**src/rtl/hartslag_pkg.sv**
```systemverilog
// Shared defaults and helpers for the hartslag heartbeat rate meter.
package hartslag_pkg;

    localparam int DEF_CNT_W         = 8;
    localparam int DEF_WINDOW_CYCLES = 50_000_000;  // 1 s at 50 MHz
    localparam int DEF_DEB_CYCLES    = 1000;
    localparam int DEF_SYNC_STAGES   = 2;

    // Window counter width; never narrower than one bit.
    function automatic int win_cnt_w(input int cycles);
        int w;
        w = $clog2(cycles);
        return (w < 1) ? 1 : w;
    endfunction

endpackage

```
**src/rtl/hartslag_kanaal.sv**
```systemverilog
// One heartbeat channel: synchroniser, optional debounce (HARTSLAG_DEBOUNCE_EN),
// rising-edge detect, saturating beat counter and sticky saturation flag.
module hartslag_kanaal
    import hartslag_pkg::*;
#(
    parameter int CNT_W       = DEF_CNT_W,
    parameter int SYNC_STAGES = DEF_SYNC_STAGES
`ifdef HARTSLAG_DEBOUNCE_EN
    , parameter int DEB_CYCLES = DEF_DEB_CYCLES
`endif
) (
    input  logic             clk,
    input  logic             rst_n,
    input  logic             ingang_i,
    input  logic             term_i,
    input  logic             clear_i,
    output logic [CNT_W-1:0] cnt_o,
    output logic             ovf_o
);

    logic [SYNC_STAGES-1:0] sync_q;
    logic                   s;
    logic                   lvl_q, lvl_d;
    logic                   lvl_dly_q;
    logic [CNT_W-1:0]       cnt_q, cnt_d, cnt_fin;
    logic                   sat_q, sat_d, sat_fin;
    logic                   rise, at_max;

    assign s = sync_q[SYNC_STAGES-1];

`ifdef HARTSLAG_DEBOUNCE_EN
    localparam int DW = $clog2(DEB_CYCLES + 1);
    logic [DW-1:0] deb_q, deb_d;

    // lvl follows s only after s has differed from lvl for DEB_CYCLES+1 samples.
    always_comb begin
        deb_d = '0;
        lvl_d = lvl_q;
        if (s != lvl_q) begin
            if (deb_q == DW'(DEB_CYCLES))
                lvl_d = s;
            else
                deb_d = deb_q + DW'(1);
        end
    end

    always_ff @(posedge clk or negedge rst_n) begin
        if (!rst_n) deb_q <= '0;
        else        deb_q <= deb_d;
    end
`else
    assign lvl_d = s;
`endif

    always_comb begin
        rise    = lvl_q & ~lvl_dly_q;
        at_max  = &cnt_q;
        cnt_fin = cnt_q + CNT_W'(rise & ~at_max);
        sat_fin = sat_q | (rise & at_max);
        cnt_d   = cnt_fin;
        sat_d   = sat_fin;
        // Clear drops any beat of this cycle; terminal hands it to the output first.
        if (clear_i || term_i) begin
            cnt_d = '0;
            sat_d = 1'b0;
        end
    end

    assign cnt_o = cnt_fin;
    assign ovf_o = sat_fin;

    always_ff @(posedge clk or negedge rst_n) begin
        if (!rst_n) begin
            sync_q    <= '0;
            lvl_q     <= 1'b0;
            lvl_dly_q <= 1'b0;
            cnt_q     <= '0;
            sat_q     <= 1'b0;
        end else begin
            sync_q    <= {sync_q[SYNC_STAGES-2:0], ingang_i};
            lvl_q     <= lvl_d;
            lvl_dly_q <= lvl_q;
            cnt_q     <= cnt_d;
            sat_q     <= sat_d;
        end
    end

endmodule

```
**src/rtl/hartslag_meter.sv**
```systemverilog
// Multi-channel heartbeat rate meter: window counter, per-channel counters and
// latched per-window results. Debounce is compiled in with HARTSLAG_DEBOUNCE_EN.
module hartslag_meter
    import hartslag_pkg::*;
#(
    parameter int CHANNELS      = 2,
    parameter int CNT_W         = DEF_CNT_W,
    parameter int WINDOW_CYCLES = DEF_WINDOW_CYCLES,
    parameter int SYNC_STAGES   = DEF_SYNC_STAGES,
    parameter int DEB_CYCLES    = DEF_DEB_CYCLES
) (
    input  logic                      clk,
    input  logic                      reset,
    input  logic [CHANNELS-1:0]       ingang,
    input  logic                      clear,
    output logic [CHANNELS*CNT_W-1:0] out,
    output logic                      out_valid,
    output logic [CHANNELS-1:0]       overflow
);

    localparam int              WC_W    = win_cnt_w(WINDOW_CYCLES);
    localparam logic [WC_W-1:0] WC_LAST = WC_W'(WINDOW_CYCLES - 1);

    if (CHANNELS < 1 || WINDOW_CYCLES < 2 || SYNC_STAGES < 2 || DEB_CYCLES < 1) begin : g_bad_cfg
        $error("hartslag_meter: illegal parameter set");
    end

    logic [WC_W-1:0]           wc_q, wc_d;
    logic                      term;
    logic [CHANNELS*CNT_W-1:0] fin_cnt;
    logic [CHANNELS-1:0]       fin_ovf;
    logic [CHANNELS*CNT_W-1:0] out_q, out_d;
    logic [CHANNELS-1:0]       ovf_q, ovf_d;
    logic                      vld_q, vld_d;

    for (genvar c = 0; c < CHANNELS; c++) begin : g_ch
        hartslag_kanaal #(
            .CNT_W       (CNT_W),
            .SYNC_STAGES (SYNC_STAGES)
`ifdef HARTSLAG_DEBOUNCE_EN
            , .DEB_CYCLES (DEB_CYCLES)
`endif
        ) u_ch (
            .clk      (clk),
            .rst_n    (reset),
            .ingang_i (ingang[c]),
            .term_i   (term),
            .clear_i  (clear),
            .cnt_o    (fin_cnt[c*CNT_W +: CNT_W]),
            .ovf_o    (fin_ovf[c])
        );
    end

    always_comb begin
        term  = (wc_q == WC_LAST);
        wc_d  = wc_q + WC_W'(1);
        out_d = out_q;
        ovf_d = ovf_q;
        vld_d = 1'b0;
        if (clear || term)
            wc_d = '0;
        // Clear outranks the terminal cycle: that window is simply abandoned.
        if (term && !clear) begin
            out_d = fin_cnt;
            ovf_d = fin_ovf;
            vld_d = 1'b1;
        end
    end

    always_ff @(posedge clk or negedge reset) begin
        if (!reset) begin
            wc_q  <= '0;
            out_q <= '0;
            ovf_q <= '0;
            vld_q <= 1'b0;
        end else begin
            wc_q  <= wc_d;
            out_q <= out_d;
            ovf_q <= ovf_d;
            vld_q <= vld_d;
        end
    end

    assign out       = out_q;
    assign overflow  = ovf_q;
    assign out_valid = vld_q;

endmodule

```
**config.mk**
```make
export PLATFORM = asap7
export DESIGN_NAME = hartslag_meter
export DESIGN_NICKNAME = d
export VERILOG_FILES = /design/src/rtl/hartslag_pkg.sv /design/src/rtl/hartslag_kanaal.sv /design/src/rtl/hartslag_meter.sv
export SDC_FILE = /design/constraint.sdc
export NUM_CORES = 1
export LEC_CHECK = 0
export BUFFER_PORTS_ARGS = -buffer_cell BUFx2_ASAP7_75t_R
export CORE_MARGIN = 1
export CORE_UTILIZATION = 55
export CORNER = TC
export CTS_BUF_LIST = BUFx16f_ASAP7_75t_R
export CTS_CLUSTER_DIAMETER = 5
export CTS_CLUSTER_SIZE = 16
export DETAILED_ROUTE_END_ITERATION = 16
export MAX_ROUTING_LAYER = M5
export PLACE_DENSITY = 0.82
export SYNTH_ARGS = -nofsm -noshare
export SYNTH_HDL_FRONTEND = slang
export SYNTH_SLANG_ARGS = --single-unit
```
**constraint.sdc**
```tcl
# times in ps, capacitances in fF
create_clock -name clk -period 301 [get_ports clk]
set_input_delay 0 -clock clk [delete_from_list [all_inputs] [get_ports clk]]
set_output_delay 0 -clock clk [all_outputs]
set_load 1 [all_outputs]
```
# Word-level counts from Yosys, hierarchy flattened
# Index checks and enable logic that the tools add are counted.
totals:
  register_bits: 71
  inputBits: 5
  output_inout_bits: 19
  wordCells: 41
op_classes:
  n_addsub: 3
  n_eq_ne: 1
  muxes: 6
  n_bitwise: 12
  reduce_logical: 5
op_table:
  columns: ["op", "n"]
  rows:
  - ["26-bit by 1-bit adder with 26-bit output, second input constant", 1]
  - ["26-bit == test, second input constant", 1]
  - ["26-bit 2-to-1 mux", 1]
  - ["8-bit adder", 2]
  - ["1-bit by 8-bit AND with 8-bit output", 2]
  - ["8-bit 2-to-1 mux", 2]
  - ["1-bit NOT with 8-bit output", 2]
  - ["8-bit AND reduction", 2]
  - ["1-bit AND", 4]
  - ["1-bit 2-to-1 mux", 3]
  - ["1-bit NOT", 2]
  - ["1-bit bitwise OR", 2]
  - ["1-bit logical AND", 1]
  - ["1-bit logical NOT", 1]
  - ["1-bit logical OR", 1]

# Logic depth before layout (Yosys ltp)
# Gate-level depths: netlist of run 1.
depth:
  word_depth: 5
  ltp_mapped: 7
  mapped_depth_nobuf: 5

# Cells and area by module
# From an unflattened synthesis of run 1, not the netlist that was laid out.
unflattened:
  hier_cells: 340
  area_unflattened_um2: 51.132
by_module_without_submodules:
  columns: ["module", "n_inst", "cells_each", "area_per_inst_um2", "seq_area_each_um2"]
  rows:
  - ["hartslag_meter", 1, 212, 32.207, 17.059]
  - ["hartslag_kanaal", 2, 64, 9.462, 4.928]

# Worst setup path before layout of run 1
# No wires, ideal clock.
synth_path:
  path_type: "register to register"
  from: "register wc_q[0]"
  to: "register wc_q[18]"
  setup_ps: 27.2
  arrival_ps: 290.8
  required_time_ps: 273.8
  slack_ps: -17.0
  path_stages_with_launch: 6
  n_path_buf: 0
  period_less_slack_ps: 318.0
  path_cell_list: "DFFASRHQNx1 OR4x1 OR5x1 OR3x2 OR3x1 AOI211x1"
synth_via:
  elab_chain_cells: 3
  word_cells_on_any_way: 4
  cone_classes: "add/sub: 1; eq/ne: 1; mux: 1; reduce/logical: 1"
synth_rtl:
  columns: ["element", "line_no", "source"]
  rows:
  - ["start, declared", "hartslag_meter.sv:28", "logic [WC_W-1:0] wc_q, wc_d;"]
  - ["start signal, assigned", "hartslag_meter.sv:77", "wc_q <= wc_d;"]
  - ["parallel branches: the longest is 2 deep, another holds 26-bit by 1-bit adder with 26-bit output", null, null]
  - ["26-bit 2-to-1 mux (*)", "hartslag_meter.sv:60", "if (clear || term)"]
  - ["via wc_d[18]", "hartslag_meter.sv:28", null]
# Mark *: on every way through the listed nets, which the timed path passes.
# A chain may end at the register's enable or synchronous reset.

# Worst setup path in the final report of run 1
layout_path:
  from: "register wc_q[3]"
  to: "register g_ch[1].u_ch.cnt_q[2]"
layout_via:
  elab_chain_cells: 3
layout_rtl:
  columns: ["element", "line_no", "source"]
  rows:
  - ["26-bit == test", "hartslag_meter.sv:55", "term = (wc_q == WC_LAST);"]
  - ["1-bit logical OR", "hartslag_kanaal.sv:63", "if (clear_i || term_i) begin"]
  - ["8-bit 2-to-1 mux", "hartslag_kanaal.sv:63", null]
  - ["via g_ch[1].u_ch.cnt_d[2]", "hartslag_kanaal.sv:25", "logic [CNT_W-1:0] cnt_q, cnt_d, cnt_fin;"]
  - ["end signal, assigned", "hartslag_kanaal.sv:83", "cnt_q <= cnt_d;"]
  - ["end, declared", "hartslag_kanaal.sv:25", null]
# The timed path passes the listed nets, and every way through them passes these cells.

==> run summary, run 1 <==
The flow ran to the end, but the final reports show violations. The final reports fail on negative hold slack. Across the whole layout, storage elements account for between 20 and 30 µm².

The die is ~12 µm tall. After detailed routing, the average wire length per cell comes to between 1.5 and 2 µm. The repair_antennas step left the layout with diodes totalling 0. The number of primary I/O pins is 24.

For this design the static power due to leakage is approximately 0.051 µW. In this run, the number of DRC markers left after iteration 0 of detailed routing was 131. The number of instances in the placed design came out at roughly 500. The cell family contributing the most delay on the critical path is simple AND/OR/NAND/NOR gates. The peak supply drop is roughly 0.0046 V. The number of buffer cells added on primary ports is 23. The setup slack after placement came out at around 2.6 ps. For this run, global-route usage on M2 was measured as around a fifth. After detailed routing, the M3 layer carries 463 µm of wire.

The final-report setup violation count is 0. The number of standard cells in the layout, taps in and fillers out is ~520. Across all setup checks in the final design, the least slack found is between 0.7 and 0.8 ps.

The via count came out at 3402. The share of synthesized flip-flops with an asynchronous set or reset is 100%. In the post-synthesis netlist, the cell with the most instances is DFFASRHQNx1_ASAP7_75t_R. Using the TritonRoute via totals, the vias-per-cell ratio works out to around 6.6. The remaining antenna violation count after routing came out at 0. Among all flip-flop cells after synthesis, the most frequent one is DFFASRHQNx1_ASAP7_75t_R.

Setup repair after global routing could not meet its margin everywhere. The minimum hold slack came out at -0.785 ps. The hold violation total from the final report is 6. The number of buffers created by CTS came out at 9. The M3 demand-to-capacity share in global routing is roughly 17%.

The largest individual stage delay along the critical path comes from the cell DFFASRHQNx1_ASAP7_75t_R. The global router's overall resource usage is 10.6%. In the detailed route, the total length drawn on M4 is 76 µm. The full die area came out at 136 µm².

At the worst endpoint, the required time is between 300 and 400 ps. The number of buffers and inverters on the critical path is 1. The via count of the first global-routing pass is about 3200. The biggest fanout along the worst timing path is 10. The clock period minus final worst setup slack came out at ~300 ps. The maximum number of pins on one net before global-route repair came out at ~70. Across the run, the number of max-cap violations was 0. STA classifies the critical path startpoint as a register.

The number of pins with negative max-slew slack in the final report came to 0. The post-route fraction of the period consumed by the critical path is 99.8%. The HPWL after detailed placement is 593 µm. The overall power is about 540 µW. The first-pass GRT wire length came out at around 1.5 mm. The sort of element at the end of the critical path is a register. TritonCTS built the clock tree. The count of clock tree sinks came out at 71. Data on the critical path arrives at its endpoint at about 340 ps. After synthesis the cells add up to just over 50 µm². The area added between synthesis and finish came out at 26.0%. The multi-input combinational cells in the finished layout cover a total of around 22 µm². Cells fill a little under three quarters of the core in the end.

The flop and latch count out of synthesis is slightly above 70. In the synthesized netlist, the cells that appear most often are 71 x DFFASRHQNx1_ASAP7_75t_R, 34 x INVx1_ASAP7_75t_R, 25 x AND2x2_ASAP7_75t_R. The cell count after synthesis came out at just over 300.

In this design, the critical path's most frequently occurring cell is OR4x1_ASAP7_75t_R. The buffer cell driving the clock tree root is BUFx16f_ASAP7_75t_R. The highest clock rate came out at between 3000 and 4000 MHz. The number of warning messages in the yosys log came out at 1. By startpoint and endpoint, the worst setup path is classified as register to register.

The transition time at the pin with the least slew margin is 220 ps. The net total in the final layout is 450. The total DRC errors in the routed layout is 0. The maximum cell stage delay along the critical path is 60 ps. The routed wire length is 884 µm. The share of post-route cells with drive strength above 1 is roughly a third. The buffer levels on the longest clock path is 2.

The count of unique library cells instantiated by Yosys came out at 28. The starting density of the core is between 50% and 60%. The top-area cell type share of the netlist area is 52.6%. The sum of routed wire segments on M2 came out at about 330 µm. Headroom to the max-slew limit came out at 31.4%. The first-pass iteration count of the detailed router is 3. The level count of the clock H-tree came out at 3. After clock tree synthesis, the clock-pin slew on the worst setup and hold paths is between 10 and 15 ps. The floorplan has 35 rows.

The layout filler cell count is about 400. The M4 track demand over resource came out at under 10%. The die span in x came out at between 10 and 15 µm. The power density over the cells is 8420 mW/mm². The final worst clock skew is slightly below 6 ps. The latest clock arrival within the worst-skew pair came out at 48 ps.

The tightest min-delay check is of the primary input to asynchronous set/reset pin type. The most congested layer reported by global routing is M2. The total overflow left after global routing is 0. The placer's final routability congestion estimate is roughly 0.6. The placeable core region is ~91 µm². Sorting the synthesized cells by area gives the leading types as DFFASRHQNx1_ASAP7_75t_R 53%, AO31x2_ASAP7_75t_R 6.4%, AND2x2_ASAP7_75t_R 4.3%. The portion of the post-synthesis area used by sequential elements came out at 52.6%.

The post-synthesis average cell area came out at roughly 0.16 µm². Walking the worst path, the cells encountered are OR4x1 -> OR4x1 -> NOR3x2 -> AOI21x1 -> BUFx6f -> AND2x2. The largest area contributor in the synthesized netlist is DFFASRHQNx1_ASAP7_75t_R.
## routing by layer
layer  up-vias  share of wire, %
M7           -                 0
M6           0                 0
M5           0               2.0
M4          16               8.6
M3         204                52
M2        1913                37
M1        1269                 -
## layout by cell type, fill, tap and decap left out
cell	netlist	final
DFFASRHQNx1_ASAP7_75t_R	71	71
TIEHIx1_ASAP7_75t_R	1	71
INVx1_ASAP7_75t_R	34	34
BUFx2_ASAP7_75t_R	11	30
BUFx3_ASAP7_75t_R	2	29
AND2x2_ASAP7_75t_R	25	25
OR4x1_ASAP7_75t_R	19	19
AND3x1_ASAP7_75t_R	17	17
OR3x1_ASAP7_75t_R	16	16
OA21x2_ASAP7_75t_R	16	16
NAND2x1_ASAP7_75t_R	15	15
AO31x2_ASAP7_75t_R	14	14
AOI21x1_ASAP7_75t_R	9	10
BUFx16f_ASAP7_75t_R	0	9
NOR2x1_ASAP7_75t_R	8	8
XOR2x2_ASAP7_75t_R	8	8
OAI21x1_ASAP7_75t_R	8	8
AND4x1_ASAP7_75t_R	7	7
OR5x1_ASAP7_75t_R	6	6
BUFx6f_ASAP7_75t_R	1	6
XNOR2x2_ASAP7_75t_R	5	5
OR2x2_ASAP7_75t_R	5	5
NOR3x1_ASAP7_75t_R	5	4
AND5x1_ASAP7_75t_R	2	2
OA211x2_ASAP7_75t_R	2	2
INVx4_ASAP7_75t_R	0	2
INVx2_ASAP7_75t_R	0	2
NOR3x2_ASAP7_75t_R	0	1
AOI22x1_ASAP7_75t_R	1	1
OR3x2_ASAP7_75t_R	1	1
AO21x1_ASAP7_75t_R	1	1
AOI211x1_ASAP7_75t_R	1	1
INVx3_ASAP7_75t_R	0	1
INVx5_ASAP7_75t_R	0	1
BUFx4f_ASAP7_75t_R	0	1
## report_power, final
part	total [µW]	switching (µW)	internal, µW
clock	339	126	212
combinational	30.9	21.6	9.26
sequential	173	2.78	171
total	543	151	392
## sequential cells by signal, summed over array words and instances, names as in the netlist
register and count:
wc_q 26, g_ch.u_ch.cnt_q 16, g_ch.u_ch.sync_q 4, out 16
g_ch.u_ch.lvl_q 2, g_ch.u_ch.sat_q 2, out_valid 1, overflow 2
g_ch.u_ch.lvl_dly_q 2
## cell type report
type	instances	share of cell area [%]
tap	70	3.17
timing repair buffer	66	8.86
multi-input combinational	192	33.9
clock buffer	9	4.48
sequential	71	41.7
inverter	34	2.31
clock inverter	6	0.723
tie	71	4.82
## per-stage QoR
step / area, µm² / hold slack, ps / setup TNS (ps)
after floorplan: 54.3 / -21.2 / -125
after detailed placement: 59.5 / 5.51 / 0
after CTS: 63.4 / 5.61 / 0
after global routing: 64.5 / 0.560 / -190
final: 64.5 / -0.785 / 0
after global placement: 59.5 / 5.41 / 0
## worst paths after layout
check,cells after the start,endpoint,from,slack (ps)
worst min-delay path,2,out[7],reset,-0.8
worst min register to register,1,g_ch[1].u_ch.sync_q[1],g_ch[1].u_ch.sync_q[0],44
worst max register to register,6,g_ch[1].u_ch.cnt_q[2],wc_q[3],0.7
worst max-delay path,6,g_ch[1].u_ch.cnt_q[2],wc_q[3],0.7
max in group asynchronous,2,wc_q[22],reset,246
min in group clk,4,g_ch[1].u_ch.sync_q[0],ingang[1],5
## timing repair
action / 4_1_cts / 5_1_grt
hold buffers: 7 / 0
gates resized for setup: 0 / 10
endpoints found under the hold margin: 6 / 0
endpoints found under the setup margin: 0 / 40
setup buffers: 0 / 5
## logic make-up (layout without fill, tap and decap cells)
| family | Yosys count | in the layout | share of synthesized area, % |
|---|---|---|---|
| xor gates and xnor gates | 13 | 13 | 4.07 |
| other | 1 | 71 | 0.0854 |
| buffers and inverters | 48 | 115 | 5.10 |
| DFF | 71 | 71 | 52.6 |
| AOI/OAI and AO/OA | 52 | 53 | 14.7 |
| and+or+nand+nor | 126 | 126 | 23.5 |
Note: power is estimated with default switching activity, not from simulation.
==> run 2: changes to the inputs <==
Settings changed: CORE_MARGIN 1 to not set, PLACE_DENSITY 0.82 to 0.78.
==> run 2 against run 1 <==
The run now ends clean. Maximum frequency barely moved. Largest cell class unchanged. Critical path depth fell by 1. Clock power barely moved. Combinational power barely moved. Via count fell by 1.8%. Critical endpoint is now wc_q[18]. Sequential cell count did not move.
==> run summary, run 2 (synthesis gave the netlist of run 1 again) <==
The startpoint kind of the worst setup timing path is a register (unchanged). The sort of element at the end of the critical path is a register (unchanged). The final worst clock skew came out at 6.26 ps (was 5.77 ps). The latest clock arrival within the worst-skew pair was 49 ps (was 48 ps). The HPWL after detailed placement came out at 636 µm (was 593 µm). The total DRC errors in the routed layout came out at 0 (unchanged). The per-cell via count in the routed design came out at 6.45 (was 6.55).

The number of standard cells in the layout, taps in and fillers out is 518 (was 519). The area of all placed cells without fillers came to 64.0 µm² (was 64.5 µm²). The count of clock tree sinks is 71 (unchanged). The power density over the cells is 8480 mW/mm² (was 8420 mW/mm²).

The biggest fanout along the worst timing path came out at 5 (was 10). The remaining antenna violation count after routing came out at 0 (unchanged). The full die area came out at 136 µm² (unchanged). The post-route fraction of the period consumed by the critical path is 99.8% (about the same). The number of antenna cells inserted came out at 0 (unchanged). The first-pass iteration count of the detailed router was 3 (unchanged). The kind of path behind the tightest hold check is primary input to register (was primary input to asynchronous set/reset pin). The clock period minus final worst setup slack came out at 301 ps (was 300 ps). The register with the most flip-flops is wc_q (unchanged). The die span in x is 11.6 µm (unchanged). The starting density of the core came out at 56.4% (unchanged).

Status: finished clean (was finished, violations left). The level count of the clock H-tree came to 3 (unchanged). Setup repair after global routing missed its margin: true (unchanged). The total global routing overflow is 0 (unchanged). Leading cell types in the layout, fill and taps excluded: 71 x DFFASRHQNx1_ASAP7_75t_R, 71 x TIEHIx1_ASAP7_75t_R, 35 x INVx1_ASAP7_75t_R (was 71 x DFFASRHQNx1_ASAP7_75t_R, 71 x TIEHIx1_ASAP7_75t_R, 34 x INVx1_ASAP7_75t_R). The number of buffer cells added on primary ports came to 23 (unchanged).

The via count of the first global-routing pass came to 3185 (was 3171). The net total in the final layout is 448 (was 450). The per-cell routed wire length is 1.72 µm (was 1.70 µm). The buffer cell driving the clock tree root is BUFx16f_ASAP7_75t_R (unchanged).

The worst setup path category is register to register (unchanged). The number of flip-flops under the largest register name came out at 26 (unchanged). The number of max-cap violations came out at 0 (unchanged).

The buffer levels on the longest clock path is 2 (unchanged). The global router's overall resource usage came to 11.2% (was 10.6%). The setup slack after placement was 3.80 ps (was 2.60 ps). The CTS clock-pin slew for the worst setup and hold paths is 11 ps (about the same). The number of DRC markers in iteration 0 came out at 38 (was 131).

The area added between synthesis and finish is 25.1% (was 26.0%). The hold violation total from the final report came out at 0 (was 6). The placement row count came to 35 (unchanged). The number of primary I/O pins came to 24 (unchanged). The arrival time reported for the critical path endpoint is 324 ps (was 338 ps).

The maximum number of pins on one net before global-route repair was 37 (was 72). The layout filler cell count is 453 (was 396). The first-pass GRT wire length is 1.50 mm (was 1.45 mm). The number of buffers created by CTS is 9 (unchanged).

The chip height came out at 11.6 µm (unchanged). The routed wire length came out at 892 µm (was 884 µm). The post-route worst setup slack is 0.465 ps (was 0.721 ps). The required time reported for the critical path endpoint was 324 ps (was 339 ps).

The placeable core region is 90.8 µm² (unchanged). The number of instances in the placed design came out at 489 (unchanged). The via count came to 3342 (was 3402). The highest clock rate came out at 3330 MHz (about the same). The share of post-route cells with drive strength above 1 is 34.8% (was 35.2%).

The worst slew slack as a fraction of its limit came out at 56.6% (was 31.4%). The number of pins with negative max-slew slack in the final report came out at 0 (unchanged). The placer's final routability congestion estimate came out at 0.580 (was 0.595). The area of placed instances came to 59.6 µm² (was 59.5 µm²). The clock tree from TritonCTS was done (unchanged). The minimum hold slack is 4.82 ps (was -0.785 ps).

The post-route setup TNS was 0 ps (unchanged). The peak supply drop was 0.00381 V (was 0.00464 V). The cell leakage power came out at 0.0497 µW (was 0.0507 µW). The final-report setup violation count came out at 0 (unchanged). The transition time at the pin with the least slew margin is 139 ps (was 220 ps).
[run 2: report_power, final]
group	total [µW]	internal [µW]	switching (µW)
Clock	338	213	126
Sequential	174	171	2.91
Combinational	31.1	9.44	21.6
Total	543	393	150
[run 2: area by class of cell]
type | instances | area, µm² | share of cell area (%)
Tie cell | 71 | 3.11 | 4.85
Clock buffer | 9 | 2.89 | 4.51
Tap cell | 70 | 2.04 | 3.19
Timing Repair Buffer | 65 | 5.47 | 8.54
Sequential cell | 71 | 26.9 | 42.0
Inverter | 34 | 1.49 | 2.32
Clock inverter | 7 | 0.496 | 0.774
Multi-Input combinational cell | 191 | 21.6 | 33.8
[run 2: path summary, 6_finish.rpt]
| check | startpoint | endpoint | slack [ps] | cells past startpoint |
|---|---|---|---|---|
| min | ingang[0] | g_ch[0].u_ch.sync_q[0] | 5 | 4 |
| max | wc_q[0] | wc_q[18] | 0.5 | 5 |
| max reg2reg | wc_q[0] | wc_q[18] | 0.5 | 5 |
| min reg2reg | g_ch[0].u_ch.sync_q[0] | g_ch[0].u_ch.sync_q[1] | 45 | 1 |
| min in group asynchronous | reset | g_ch[0].u_ch.cnt_q[5] | 7 | 3 |
| max in group asynchronous | reset | wc_q[18] | 193 | 4 |
[run 2: routing by layer]
| metal | wire length [µm] | GRT usage [%] |
|---|---|---|
| M6 | 0 | - |
| M3 | 474 | 18.5 |
| M5 | 16 | 2.11 |
| M4 | 75 | 2.39 |
| M2 | 325 | 18.9 |
| M7 | 0 | - |
[run 2: critical path, cell delays in order, from the launching register on]
cell and delay (ps):
DFFASRHQNx1_ASAP7_75t_R 62, OR4x1_ASAP7_75t_R 51, OR5x1_ASAP7_75t_R 61, OR3x2_ASAP7_75t_R 48
OR3x1_ASAP7_75t_R 36, AOI211x1_ASAP7_75t_R 16
[run 2: per-stage QoR]
| stage | util [%] | power, µW |
|---|---|---|
| 6_report | 70.5 | 543 |
| 3_3_place_gp | 65.6 | 205 |
| 4_1_cts | 70.2 | 545 |
| 3_5_place_dp | 65.6 | 205 |
| 2_1_floorplan | - | 194 |
| 5_1_grt | 70.5 | 557 |
[run 2: timing repair]
action                     in CTS  in global routing
hold buffers                   10                  0
resized for setup               0                  1
pin swaps                       1                  5
setup endpoints to repair       1                 43
hold endpoints to repair       42                  0
setup buffers                   0                  3
